[config.mk]
export PLATFORM = asap7
export DESIGN_NAME = mem_arbiter16
export DESIGN_NICKNAME = d
export VERILOG_FILES = /design/src/rtl/mem_arb_pkg.sv /design/src/rtl/mem_arbiter16.sv
export SDC_FILE = /design/constraint.sdc
export NUM_CORES = 1
export LEC_CHECK = 0
export BUFFER_PORTS_ARGS = -buffer_cell BUFx4_ASAP7_75t_R
export CAP_MARGIN = 20
export CORE_MARGIN = 1.2
export CORE_UTILIZATION = 30
export CORNER = BC
export CTS_CLUSTER_DIAMETER = 30
export CTS_CLUSTER_SIZE = 20
export DETAILED_ROUTE_END_ITERATION = 16
export SYNTH_ARGS = -nofsm -noshare
export SYNTH_HDL_FRONTEND = slang
export SYNTH_SLANG_ARGS = --single-unit
[constraint.sdc]
# times in ps, capacitances in fF
create_clock -name clk -period 407 [get_ports clk]
set_clock_uncertainty 5 [all_clocks]
set_input_delay 20.35 -clock clk [delete_from_list [all_inputs] [get_ports clk]]
set_output_delay 20.35 -clock clk [all_outputs]
set_load 1 [all_outputs]
[src/rtl/mem_arb_pkg.sv]
// Shared types and constants for the single-port memory arbiter between the
// instruction-fetch and data ports.
package mem_arb_pkg;

  typedef enum logic [1:0] {
    IDLE   = 2'd0,
    ACCESS = 2'd1,
    DONE   = 2'd2
  } state_t;

  typedef enum logic {
    SEL_I = 1'b0,
    SEL_D = 1'b1
  } sel_t;

  // Byte-lane enables: bit 0 drives the high (even) byte, bit 1 the low (odd) byte.
  localparam logic [1:0] WE_NONE = 2'b00;
  localparam logic [1:0] WE_EVEN = 2'b01;
  localparam logic [1:0] WE_ODD  = 2'b10;
  localparam logic [1:0] WE_WORD = 2'b11;

endpackage

[src/rtl/mem_arbiter16.sv]
// Arbitrates one single-port 16-bit memory between instruction and data ports,
// sequencing fixed-latency reads and single-cycle writes with a one-cycle ack.
module mem_arbiter16
  import mem_arb_pkg::*;
#(
  parameter int WAIT_CYCLES    = 2,
  parameter int MAX_DATA_BURST = 4
) (
  input  logic        clk,
  input  logic        rst,
  input  logic        i_req,
  input  logic [15:0] i_addr,
  output logic [15:0] i_rdata,
  output logic        i_ack,
  input  logic        d_req,
  input  logic [1:0]  d_we,
  input  logic [15:0] d_addr,
  input  logic [15:0] d_wdata,
  output logic [15:0] d_rdata,
  output logic        d_ack,
  output logic [15:0] m_addr,
  output logic        m_oe,
  output logic [1:0]  m_we,
  output logic [15:0] m_dout,
  input  logic [15:0] m_din,
  output state_t      dbg_state
);

  localparam int WCW = (WAIT_CYCLES > 1) ? $clog2(WAIT_CYCLES) : 1;
  localparam int SCW = $clog2(MAX_DATA_BURST + 1);
  localparam logic [WCW-1:0] WAIT_LAST  = WCW'(WAIT_CYCLES - 1);
  localparam logic [SCW-1:0] STREAK_MAX = SCW'(MAX_DATA_BURST);

  state_t         state;
  sel_t           sel;
  logic [WCW-1:0] wait_cnt;
  logic [SCW-1:0] streak;

  logic force_i;
  logic grant_d;
  logic grant_i;

  // Data wins unless it has used up its burst allowance while fetch is waiting.
  always_comb begin
    force_i = (streak == STREAK_MAX) && i_req;
    grant_d = d_req && !force_i;
    grant_i = i_req && !grant_d;
  end

  assign dbg_state = state;

  always_ff @(posedge clk or negedge rst) begin
    if (!rst) begin
      state    <= IDLE;
      sel      <= SEL_I;
      wait_cnt <= '0;
      streak   <= '0;
      m_addr   <= '0;
      m_dout   <= '0;
      m_oe     <= 1'b0;
      m_we     <= WE_NONE;
      i_rdata  <= '0;
      d_rdata  <= '0;
      i_ack    <= 1'b0;
      d_ack    <= 1'b0;
    end else begin
      i_ack <= 1'b0;
      d_ack <= 1'b0;
      case (state)
        IDLE: begin
          wait_cnt <= '0;
          if (grant_d) begin
            sel    <= SEL_D;
            m_addr <= d_addr;
            m_we   <= d_we;
            m_oe   <= (d_we == WE_NONE);
            m_dout <= (d_we == WE_NONE) ? 16'h0000 : d_wdata;
            if (streak != STREAK_MAX) streak <= streak + 1'b1;
            state  <= ACCESS;
          end else if (grant_i) begin
            sel    <= SEL_I;
            m_addr <= i_addr;
            m_we   <= WE_NONE;
            m_oe   <= 1'b1;
            m_dout <= 16'h0000;
            streak <= '0;
            state  <= ACCESS;
          end else if (!d_req) begin
            streak <= '0;
          end
        end

        ACCESS: begin
          // m_oe is only set for reads, so it doubles as the read/write flag.
          if (m_oe) begin
            if (wait_cnt == WAIT_LAST) begin
              m_oe <= 1'b0;
              if (sel == SEL_I) begin
                i_rdata <= m_din;
                i_ack   <= 1'b1;
              end else begin
                d_rdata <= m_din;
                d_ack   <= 1'b1;
              end
              state <= DONE;
            end else begin
              wait_cnt <= wait_cnt + 1'b1;
            end
          end else begin
            m_we  <= WE_NONE;
            d_ack <= 1'b1;
            state <= DONE;
          end
        end

        DONE: begin
          state <= IDLE;
        end

        default: begin
          state <= IDLE;
          m_oe  <= 1'b0;
          m_we  <= WE_NONE;
        end
      endcase
    end
  end

endmodule

==> results of run 1 <==
-- critical path: cells and delay by family, from the launching register on --
kind,cells,cell delay [ps]
flops,1,63
simple gates,1,72
compound gates,1,24
buf+inv,2,46
-- per-stage QoR --
| stage | setup slack, ps | util, % | cells |
|---|---|---|---|
| floorplan | 227 | - | 414 |
| finish | 177 | 46.1 | 717 |
| CTS | 177 | 46.1 | 716 |
| global route | 169 | 46.1 | 717 |
| global placement | 181 | 42.1 | 630 |
| detailed placement | 181 | 42.1 | 630 |
-- how the worst min path moves through the flow --
| stage | cells after the start | to |
|---|---|---|
| after floorplan | 0 | d_ack |
| after global placement | 2 | i_rdata[1] |
| after detailed placement | 2 | d_rdata[14] |
| after CTS | 2 | d_rdata[9] |
| after global routing | 3 | d_rdata[9] |
| final | 3 | d_rdata[9] |
-- metal layers --
layer	vias to the layer above	global-route usage [%]	routed length, um
M5	4	3.31	81
M1	1588	-	-
M7	-	0	0
M6	0	0	0
M3	269	12.4	562
M4	87	2.44	120
M2	2216	14.3	492
-- cell families (layout without fill, tap and decap cells) --
group	count (synthesis)	count (layout)	synth area share, %
buffers and inverters	98	307	11.2
AOI/OAI and AO/OA	83	83	17.6
and+or+nand+nor	81	81	14.2
DFF	76	76	56.9
other	1	76	0.0864
-- flip-flops by register name, indices dropped and copies added (netlist names) --
name / count
d_rdata: 16
dbg_state: 2
i_ack: 1
m_addr: 16
m_we: 2
streak: 3
i_rdata: 16
wait_cnt: 1
m_dout: 16
d_ack: 1
m_oe: 1
sel: 1
-- timing repair --
item	4_1_cts	5_1_grt
setup buffers	0	0
gates resized for setup	0	0
hold buffers	70	1
hold endpoints to repair	94	2
-- final cells by class --
cell class / count / area [um^2]
Fill cell: 842 / 88.2
Sequential cell: 76 / 28.8
Timing Repair Buffer: 211 / 19.5
Multi-Input combinational cell: 164 / 16.1
Inverter: 80 / 3.63
Tie cell: 76 / 3.32
Tap cell: 94 / 2.74
Clock buffer: 10 / 0.991
Clock inverter: 6 / 0.481
-- Yosys cell counts, types with 3 or more instances --
master	n	area share, %
AND2x2	35	6.0
OR3x1	32	5.5
NAND2x1	3	0.52
BUFx2	7	1.0
OA211x2	16	3.7
BUFx6f	3	0.86
OR2x2	4	0.69
BUFx3	5	0.86
AO21x2	20	4.0
OA21x2	4	0.81
DFFASRHQNx1	76	57
INVx1	76	6.6
AO21x1	21	3.6
AO32x1	19	4.4
-- report_power, final --
part	switching [mW]	leakage (nW)	internal, mW
Sequential	0.0483	8.45	0.424
Combinational	0.260	27.8	0.395
Clock	0.103	1.07	0.0643
==> parameters.txt, run 1 <==
Parameter                              Value

Run status
  Run status    finished, violations left
  Failing checks    hold timing

Logic synthesis
  Post-synthesis sequential element count    76
  Post-Syn Area per Cell    ~0.15 um^2
  Synth cell types    28
  Total of warnings raised by yosys    1
  Asr flop ratio synth    100%
  Cell area after synthesis    a little over 50 um^2
  Share of synthesized area occupied by flip-flops and latches    between 50% and 60%
  Flip-flop cell with the highest count after synthesis    DFFASRHQNx1
  Number of instances in the synthesized netlist    roughly 340

Critical path
  Series of cell instances along the critical path    INVx4, OR5x1, INVx3, OA21x2
  CP Data Required Time    approximately 440 ps
  Reg2Reg Setup Slack    between 150 and 200 ps
  Reg2Reg Depth    4
  Cell with the largest stage delay on the worst path    OR5x1
  Startpoint of the most critical register-to-register path    dbg_state[1]
  Critical path start-end classification    register to register
  Nature of the critical path endpoint    register
  Worst setup path startpoint    dbg_state[1]
  Largest fanout on the critical path    17
  Arr. time, crit path    ~260 ps
  Capturing instance or port of the critical path    d_rdata[9]
  Peak per-stage delay on the critical path    between 70 and 80 ps
  Type of element launching the critical path    register
  FF-to-FF End    d_rdata[9]

Clock network
  Latest clock arrival within the worst-skew pair    ~48 ps
  Clock tree sinks    76
  H-tree level count    3
  Clock Tree Root    BUFx4
  Clock transition at the registers of the reported paths    between 15 and 20 ps
  Maximum root-to-sink buffer count    2
  Number of buffers inserted during clock tree synthesis    9
  CTS tree    done

Routing
  Number of routed nets with antenna violations    0
  Count of TritonRoute iterations in the first routing pass    4
  Wire length per cell after detailed routing    between 1.5 and 2 um
  Total Routed Length    between 1000 and 1500 um
  Total vias in the final route    about 4200
  Drt first-iter violations    84
  Vias/cell    just under 6
  Number of design rule violations left after detail routing    0

Floorplanning
  Core Box Area    164 um^2
  Die Span X    between 15 and 20 um
  Std-Cell Rows    between 40 and 50
  Overall die area    roughly 240 um^2
  Number of top-level pins    approximately 140
  Height of the die    15.4 um
  Initial cell density of the core    slightly above 30%

Timing
  Worst hold slack after final layout    -0.425 ps
  Pins Over Slew Limit    0
  Final hold violation count    1
  Setup-violating endpoint count in the final report    0
  Setup Total Neg Slack    0 ps
  Portion of the clock cycle consumed by the worst path in the final layout    between 50% and 60%
  Highest clock rate    approximately 4300 MHz
  Slew headroom    39.7%
  Clock period minus worst slack    about 230 ps
  Transition time at the pin with the least slew margin    slightly below 200 ps
  Unrepaired setup endpoints after global routing    false

Placement
  HPWL reported at the end of detailed placement    ~900 um
  Final weighted congestion in routability-driven placement    approximately 0.57
  Cell Area, Placed    about 69 um^2
  Count of input and output buffers    140

Pwr
  Worst voltage drop across the vdd grid    just over 3 mV
  Total power    around 1.3 mW
  Pleak    37.4 nW
  Power density cells    about 17000 nW/um^2

Flow run
  Number of max-cap violations    0

Global routing
  Pin count of the biggest net entering global routing    just under 80
  Total track usage    6.58%
  Remaining global-route overflow    0
  Global-route wire length before repair    2050 um
  Number of global-route vias before repair    between 4000 and 5000

Final layout
  Final Instance Area    75.6 um^2
  Layout Nets    between 600 and 700
  Share of post-route cells with drive strength above 1    50.1%
  Area growth syn-to-layout    49.2%
  Most common cell after layout, fill and taps aside    BUFx4
  Antenna cells    0
  Commonest cells after routing, fill and taps aside    BUFx4 (149), INVx1 (76), DFFASRHQNx1 (76), TIEHIx1 (76), BUFx2 (72)

Worst hold path
  Worst min path class    input port to asynchronous set/reset pin
Note: power is estimated with default switching activity, not from simulation.
==> run 2, diff against run 1 <==
==> constraint.sdc (replaced) <==
# times in ps, capacitances in fF
create_clock -name clk -period 190 [get_ports clk]
set_clock_uncertainty 5 [all_clocks]
set_input_delay 9.5 -clock clk [delete_from_list [all_inputs] [get_ports clk]]
set_output_delay 9.5 -clock clk [all_outputs]
set_load 1 [all_outputs]
==> run 2 against run 1 <==
Effect of this change:
- the run now ends clean
- clock-buffer cell count rose by 3
- non-clock buffer count increased by 86
- combinational power up 140%
- via count rose by 7.2%
- die area unchanged
- sequential share of layout area shrank 3.4 points
- routed wire length up 7.9%
- setup slack got worse by 170 ps
- register-to-register slack got worse by 170 ps
- critical path depth is 1 higher
- cell count rose by 12%
- fmax up 23%
- critical path type unchanged
==> parameters.txt, run 2 (same netlist as run 1, synthesis figures left out) <==
Parameter                              Value

Run status
  Run status    finished clean

Global routing
  Global-route wire length before repair    2170 um (+5.9%)
  Total track usage    6.98% (+0.40 points)
  Remaining global-route overflow    0 (unchanged)
  Pin count of the biggest net entering global routing    43 (-44%)
  Number of global-route vias before repair    4521 (+12%)

Final layout
  Util after Layout    50.7% (+4.5 points)
  Antenna cells    0 (unchanged)
  Layout Nets    774 (+13%)
  Number of non-filler instances in the completed layout    803 (+12%)
  Area growth syn-to-layout    63.9%
  Share of post-route cells with drive strength above 1    56.4% (+6.3 points)
  Commonest cells after routing, fill and taps aside    BUFx4 (149), BUFx2 (142), DFFASRHQNx1 (76), TIEHIx1 (76), INVx1 (75)
  Most common cell after layout, fill and taps aside    BUFx4

Placement
  HPWL reported at the end of detailed placement    943 um (+4.3%)
  Post-placement worst setup slack    0.383 ps (-181 ps)
  Final weighted congestion in routability-driven placement    0.566 (-0.25%)
  Number of cells in the design after placement    641 (+1.7%)
  Count of input and output buffers    140 (unchanged)

Critical path
  Critical path start-end classification    register to register
  Arr. time, crit path    224 ps (-35 ps)
  Type of element launching the critical path    register
  Cell with the largest stage delay on the worst path    DFFASRHQNx1
  Reg2Reg Setup Slack    3 ps (-174 ps)
  Nature of the critical path endpoint    register
  Bufs and invs on worst path    1 (-1)
  Largest fanout on the critical path    13 (-4)
  Series of cell instances along the critical path    OAI21x1, OR2x2, BUFx6f, OR3x1, OA211x2
  Worst path top cell family by delay    flip-flops
  Peak per-stage delay on the critical path    58 ps (-14 ps)
  Levels on crit path    5 (+1)
  Reg2Reg Depth    5 (+1)
  CP Data Required Time    227 ps (-209 ps)

Routing
  Number of routed nets with antenna violations    0 (unchanged)
  Total vias in the final route    4464 (+7.2%)
  Total Routed Length    1360 um (+7.9%)
  Number of design rule violations left after detail routing    0 (unchanged)
  Drt first-iter violations    95 (+13%)
  Count of TritonRoute iterations in the first routing pass    3 (-1)
  Wire length per cell after detailed routing    1.69 um (-3.7%)
  Vias/cell    5.56 (-4.3%)

Timing
  Highest clock rate    5360 MHz (+23%)
  Clock period minus worst slack    187 ps (-43.4 ps)
  Transition time at the pin with the least slew margin    119 ps (-73.7 ps)
  Setup Total Neg Slack    0 ps (unchanged)
  Pins Over Slew Limit    0 (unchanged)
  Worst setup margin    3.41 ps (-174 ps)
  Setup-violating endpoint count in the final report    0 (unchanged)
  Slew headroom    62.7% (+23 points)
  Portion of the clock cycle consumed by the worst path in the final layout    98.2% (+42 points)
  Final hold violation count    0 (-1)
  Unrepaired setup endpoints after global routing    true

Clock network
  Clock transition at the registers of the reported paths    19 ps (about the same)
  Clock tree sinks    76 (unchanged)
  H-tree level count    3 (unchanged)
  Number of buffers inserted during clock tree synthesis    9 (unchanged)
  Latest clock arrival within the worst-skew pair    48 ps (about the same)
  Clock Tree Root    BUFx4
  CTS tree    done
  Maximum root-to-sink buffer count    2 (unchanged)

Pwr
  Power share of the sequential group    33.0% (-3.5 points)
  Clk network pwr share    15.6% (+2.7 points)
  Logic pwr share    51.3% (+0.7 points)
  Total power    3.05 mW (+140%)
  Power density cells    36700 nW/um^2 (+110%)
  Worst voltage drop across the vdd grid    6.89 mV (+120%)
  Pleak    43.0 nW (+15%)
  Switch share    30.4% (-1.4 points)
  Total internal power    2.12 mW (+140%)
  Net switching power    0.927 mW (+120%)

Floorplanning
  Overall die area    237 um^2 (unchanged)
  Number of top-level pins    141 (unchanged)
  Std-Cell Rows    47 (unchanged)
  Initial cell density of the core    30.9% (unchanged)
  Height of the die    15.4 um (unchanged)
  Core Box Area    164 um^2 (unchanged)
  Die Span X    15.4 um (unchanged)

Flow run
  Number of max-cap violations    0 (unchanged)

Worst hold path
  Worst min path class    input port to asynchronous set/reset pin
-- run 2: final timing paths --
| kind | from | end |
|---|---|---|
| setup / recovery | dbg_state[1] | m_addr[2] |
| hold reg to reg | m_dout[3] | m_dout[3] |
| setup reg to reg | dbg_state[1] | m_addr[2] |
| max in group asynchronous | rst | i_rdata[3] |
| min in group clk | m_din[8] | d_rdata[8] |
| hold / removal | rst | d_rdata[13] |
-- run 2: area by class of cell --
type | count | area, um^2
clock inverter | 3 | 0.277
tap | 94 | 2.74
tie | 76 | 3.32
timing repair buffer | 297 | 26.2
sequential | 76 | 28.8
inverter | 80 | 3.65
clock buffer | 13 | 1.79
fill | 840 | 80.8
multi-input combinational | 164 | 16.2
-- run 2: layer usage --
metal	wire [um]	up-vias	track usage [%]
M7	0	-	0
M1	-	1760	-
M4	130	84	2.78
M2	496	2356	14.3
M6	0	0	0
M5	81	4	3.23
M3	647	260	13.9
-- run 2: power by group through the flow --
stage / registers [mW] / clock network, mW / logic, mW
3_5_place_dp: 1.03 / 0 / 1.43
4_1_cts: 1.01 / 0.483 / 1.56
2_1_floorplan: 1.02 / 0 / 0.857
5_1_grt: 1.02 / 0.499 / 1.65
3_3_place_gp: 1.03 / 0 / 1.43
6_report: 1.01 / 0.477 / 1.57
-- run 2: worst register-to-register path, delay by kind of cell, from the launching register on --
kind / cells / stage delay (ps)
DFF: 1 / 58
AOI/OAI and AO/OA: 2 / 42
and+or+nand+nor: 2 / 54
buffers and inverters: 1 / 23
-- run 2: through the flow --
step                hold slack (ps)  area, um^2
detailed placement             25.9        70.1
global placement               25.8        70.1
CTS                           -2.88        81.9
global route                  0.267        83.0
finish                         1.87        83.0
floorplan                     -12.4        53.9
-- run 2: repair_timing --
item,4_1_cts,5_1_grt
hold buffers,132,10
pin swaps,0,1
hold endpoints to repair,144,10
endpoints found under the setup margin,12,25
resized for setup,0,4
setup buffers,1,3
==> run 3, diff against run 2 <==
==> constraint.sdc (replaced) <==
# times in ps, capacitances in fF
create_clock -name clk -period 230 [get_ports clk]
set_clock_uncertainty 5 [all_clocks]
set_input_delay 11.5 -clock clk [delete_from_list [all_inputs] [get_ports clk]]
set_output_delay 11.5 -clock clk [all_outputs]
set_load 1 [all_outputs]
==> run 3 against run 2 <==
Effect of this change:
- global-route usage is 0.13 points higher
- cell count shrank 3.0%
- combinational power decreased by 16%
- clock-buffer cell count decreased by 1
- total power fell by 18%
- register-to-register slack better by 9 ps
- clock power is 28% lower
- non-clock buffer count fell by 23
- flip-flop and latch count is the same
- sequential power down 17%
- via count shrank 0.18%
- hold slack improved by 0.56 ps
- largest cell class unchanged
==> parameters.txt, run 3 (same netlist as run 1, synthesis figures left out) <==
Parameter                              Value

Timing
  Slew headroom    57.3% (-5.5 points)
  Clock period minus worst slack    218 ps (+31.0 ps)
  Pins Over Slew Limit    0 (unchanged)
  Final hold violation count    0 (unchanged)
  Portion of the clock cycle consumed by the worst path in the final layout    94.6% (-3.6 points)
  Worst hold slack after final layout    2.43 ps (+0.564 ps)
  Setup Total Neg Slack    0 ps (unchanged)
  Transition time at the pin with the least slew margin    137 ps (+17.5 ps)
  Unrepaired setup endpoints after global routing    false
  Setup-violating endpoint count in the final report    0 (unchanged)
  Highest clock rate    4590 MHz (-14%)

Clock network
  Maximum root-to-sink buffer count    2 (unchanged)
  H-tree level count    3 (unchanged)
  Post-CTS setup buffer count    0 (-1)
  Number of buffers inserted during clock tree synthesis    9 (unchanged)
  Clock tree sinks    76 (unchanged)
  Latest clock arrival within the worst-skew pair    47 ps (about the same)
  Clock Tree Root    BUFx4
  CTS tree    done
  Clock transition at the registers of the reported paths    17 ps (-2 ps)

Pwr
  Worst voltage drop across the vdd grid    6.41 mV (-7.0%)
  Pleak    41.3 nW (-4.2%)
  Power density cells    30900 nW/um^2 (-16%)
  Total power    2.49 mW (-18%)

Floorplanning
  Die Span X    15.4 um (unchanged)
  Core Box Area    164 um^2 (unchanged)
  Initial cell density of the core    30.9% (unchanged)
  Height of the die    15.4 um (unchanged)
  Std-Cell Rows    47 (unchanged)
  Overall die area    237 um^2 (unchanged)
  Number of top-level pins    141 (unchanged)

Routing
  Total Routed Length    1380 um (+1.5%)
  Count of TritonRoute iterations in the first routing pass    4 (+1)
  Total vias in the final route    4456 (-0.18%)
  Routed length on M4    134 um (+3.1%)
  Drt first-iter violations    75 (-21%)
  Total M3 wirelength after detailed routing    681 um (+5.3%)
  Wire length per cell after detailed routing    1.77 um (+4.6%)
  Vias/cell    5.72 (+2.9%)
  M2 WL    499 um (+0.60%)
  Number of routed nets with antenna violations    0 (unchanged)
  Number of design rule violations left after detail routing    0 (unchanged)

Global routing
  Global-route wire length before repair    2190 um (+1.1%)
  Remaining global-route overflow    0 (unchanged)
  Pin count of the biggest net entering global routing    63 (+47%)
  Number of global-route vias before repair    4449 (-1.6%)
  Total track usage    7.10% (+0.13 points)

Critical path
  Cell with the largest stage delay on the worst path    DFFASRHQNx1
  Worst path top cell family by delay    flip-flops
  Critical path start-end classification    register to register
  Largest fanout on the critical path    20 (+7)
  Bufs and invs on worst path    2 (+1)
  CP Data Required Time    269 ps (+41 ps)
  Peak per-stage delay on the critical path    63 ps (+5 ps)
  Nature of the critical path endpoint    register
  Arr. time, crit path    256 ps (+32 ps)
  Series of cell instances along the critical path    OAI21x1, OR2x2, BUFx6f, OR3x1, OA211x2, BUFx2
  Type of element launching the critical path    register

Flow run
  Number of max-cap violations    0 (unchanged)

Placement
  Final weighted congestion in routability-driven placement    0.549 (-3.0%)
  Count of input and output buffers    140 (unchanged)
  HPWL reported at the end of detailed placement    943 um (about the same)
  Cell Area, Placed    69.7 um^2 (-0.58%)

Worst hold path
  Worst min path class    input port to register

Final layout
  Commonest cells after routing, fill and taps aside    BUFx4 (149), BUFx2 (127), INVx1 (76), DFFASRHQNx1 (76), TIEHIx1 (76)
  Share of post-route cells with drive strength above 1    54.6% (-1.8 points)
  Most common cell after layout, fill and taps aside    BUFx4
  Final Instance Area    80.7 um^2 (-2.8%)
  Antenna cells    0 (unchanged)
  Area growth syn-to-layout    59.2%
  Layout Nets    751 (-3.0%)

Run status
  Run status    finished clean
==> run 3: final cells by class <==
class,count,area (um^2)
tie,76,3.32
sequential,76,28.8
fill,835,83.1
tap,94,2.74
clock buffer,12,1.50
inverter,80,3.63
clock inverter,3,0.233
multi-input combinational,164,16.1
timing repair buffer,274,24.3
==> run 3: routing by layer <==
layer  up-vias  track usage, %  part of all wire, %
M1        1713               -                    -
M2        2408            14.1                   36
M3         263            14.6                   49
M4          72            3.72                  9.7
M5           0            2.23                  4.4
M6           0               0                    0
M7           -               0                    0
==> run 3: power by group <==
part | internal (mW) | switching (mW)
Clock | 0.168 | 0.173
Sequential | 0.750 | 0.0850
Combinational | 0.813 | 0.503
Total | 1.73 | 0.761
==> run 3: metrics by stage <==
| step | instances | util, % | setup slack [ps] |
|---|---|---|---|
| after global routing | 779 | 49.2 | 6.59 |
| after CTS | 774 | 49.0 | 13.6 |
| after floorplan | 414 | - | 49.7 |
| final | 779 | 49.2 | 12.4 |
| after detailed placement | 637 | 42.5 | 29.6 |
| after global placement | 637 | 42.5 | 33.3 |
==> run 3: timing repair <==
| action | 4_1_cts | 5_1_grt |
|---|---|---|
| resized for setup | 0 | 0 |
| setup endpoints to repair | 0 | 0 |
| hold buffers | 122 | 5 |
| endpoints found under the hold margin | 144 | 11 |
==> run 3: final timing paths <==
kind / start / end / slack [ps] / cells after the start
max: dbg_state[1] / m_addr[14] / 12 / 6
min: d_we[1] / m_we[1] / 2 / 4
max reg2reg: dbg_state[1] / m_addr[14] / 12 / 6
min reg2reg: m_we[0] / m_we[0] / 42 / 2
max in group asynchronous: rst / m_addr[14] / 146 / 5
min in group asynchronous: rst / m_addr[8] / 9 / 4
==> run 3: worst min-delay path: cells and delay by family <==
kind	cells	cell delay, ps
buffers and inverters	3	41
AO/OA/AOI/OAI	1	15
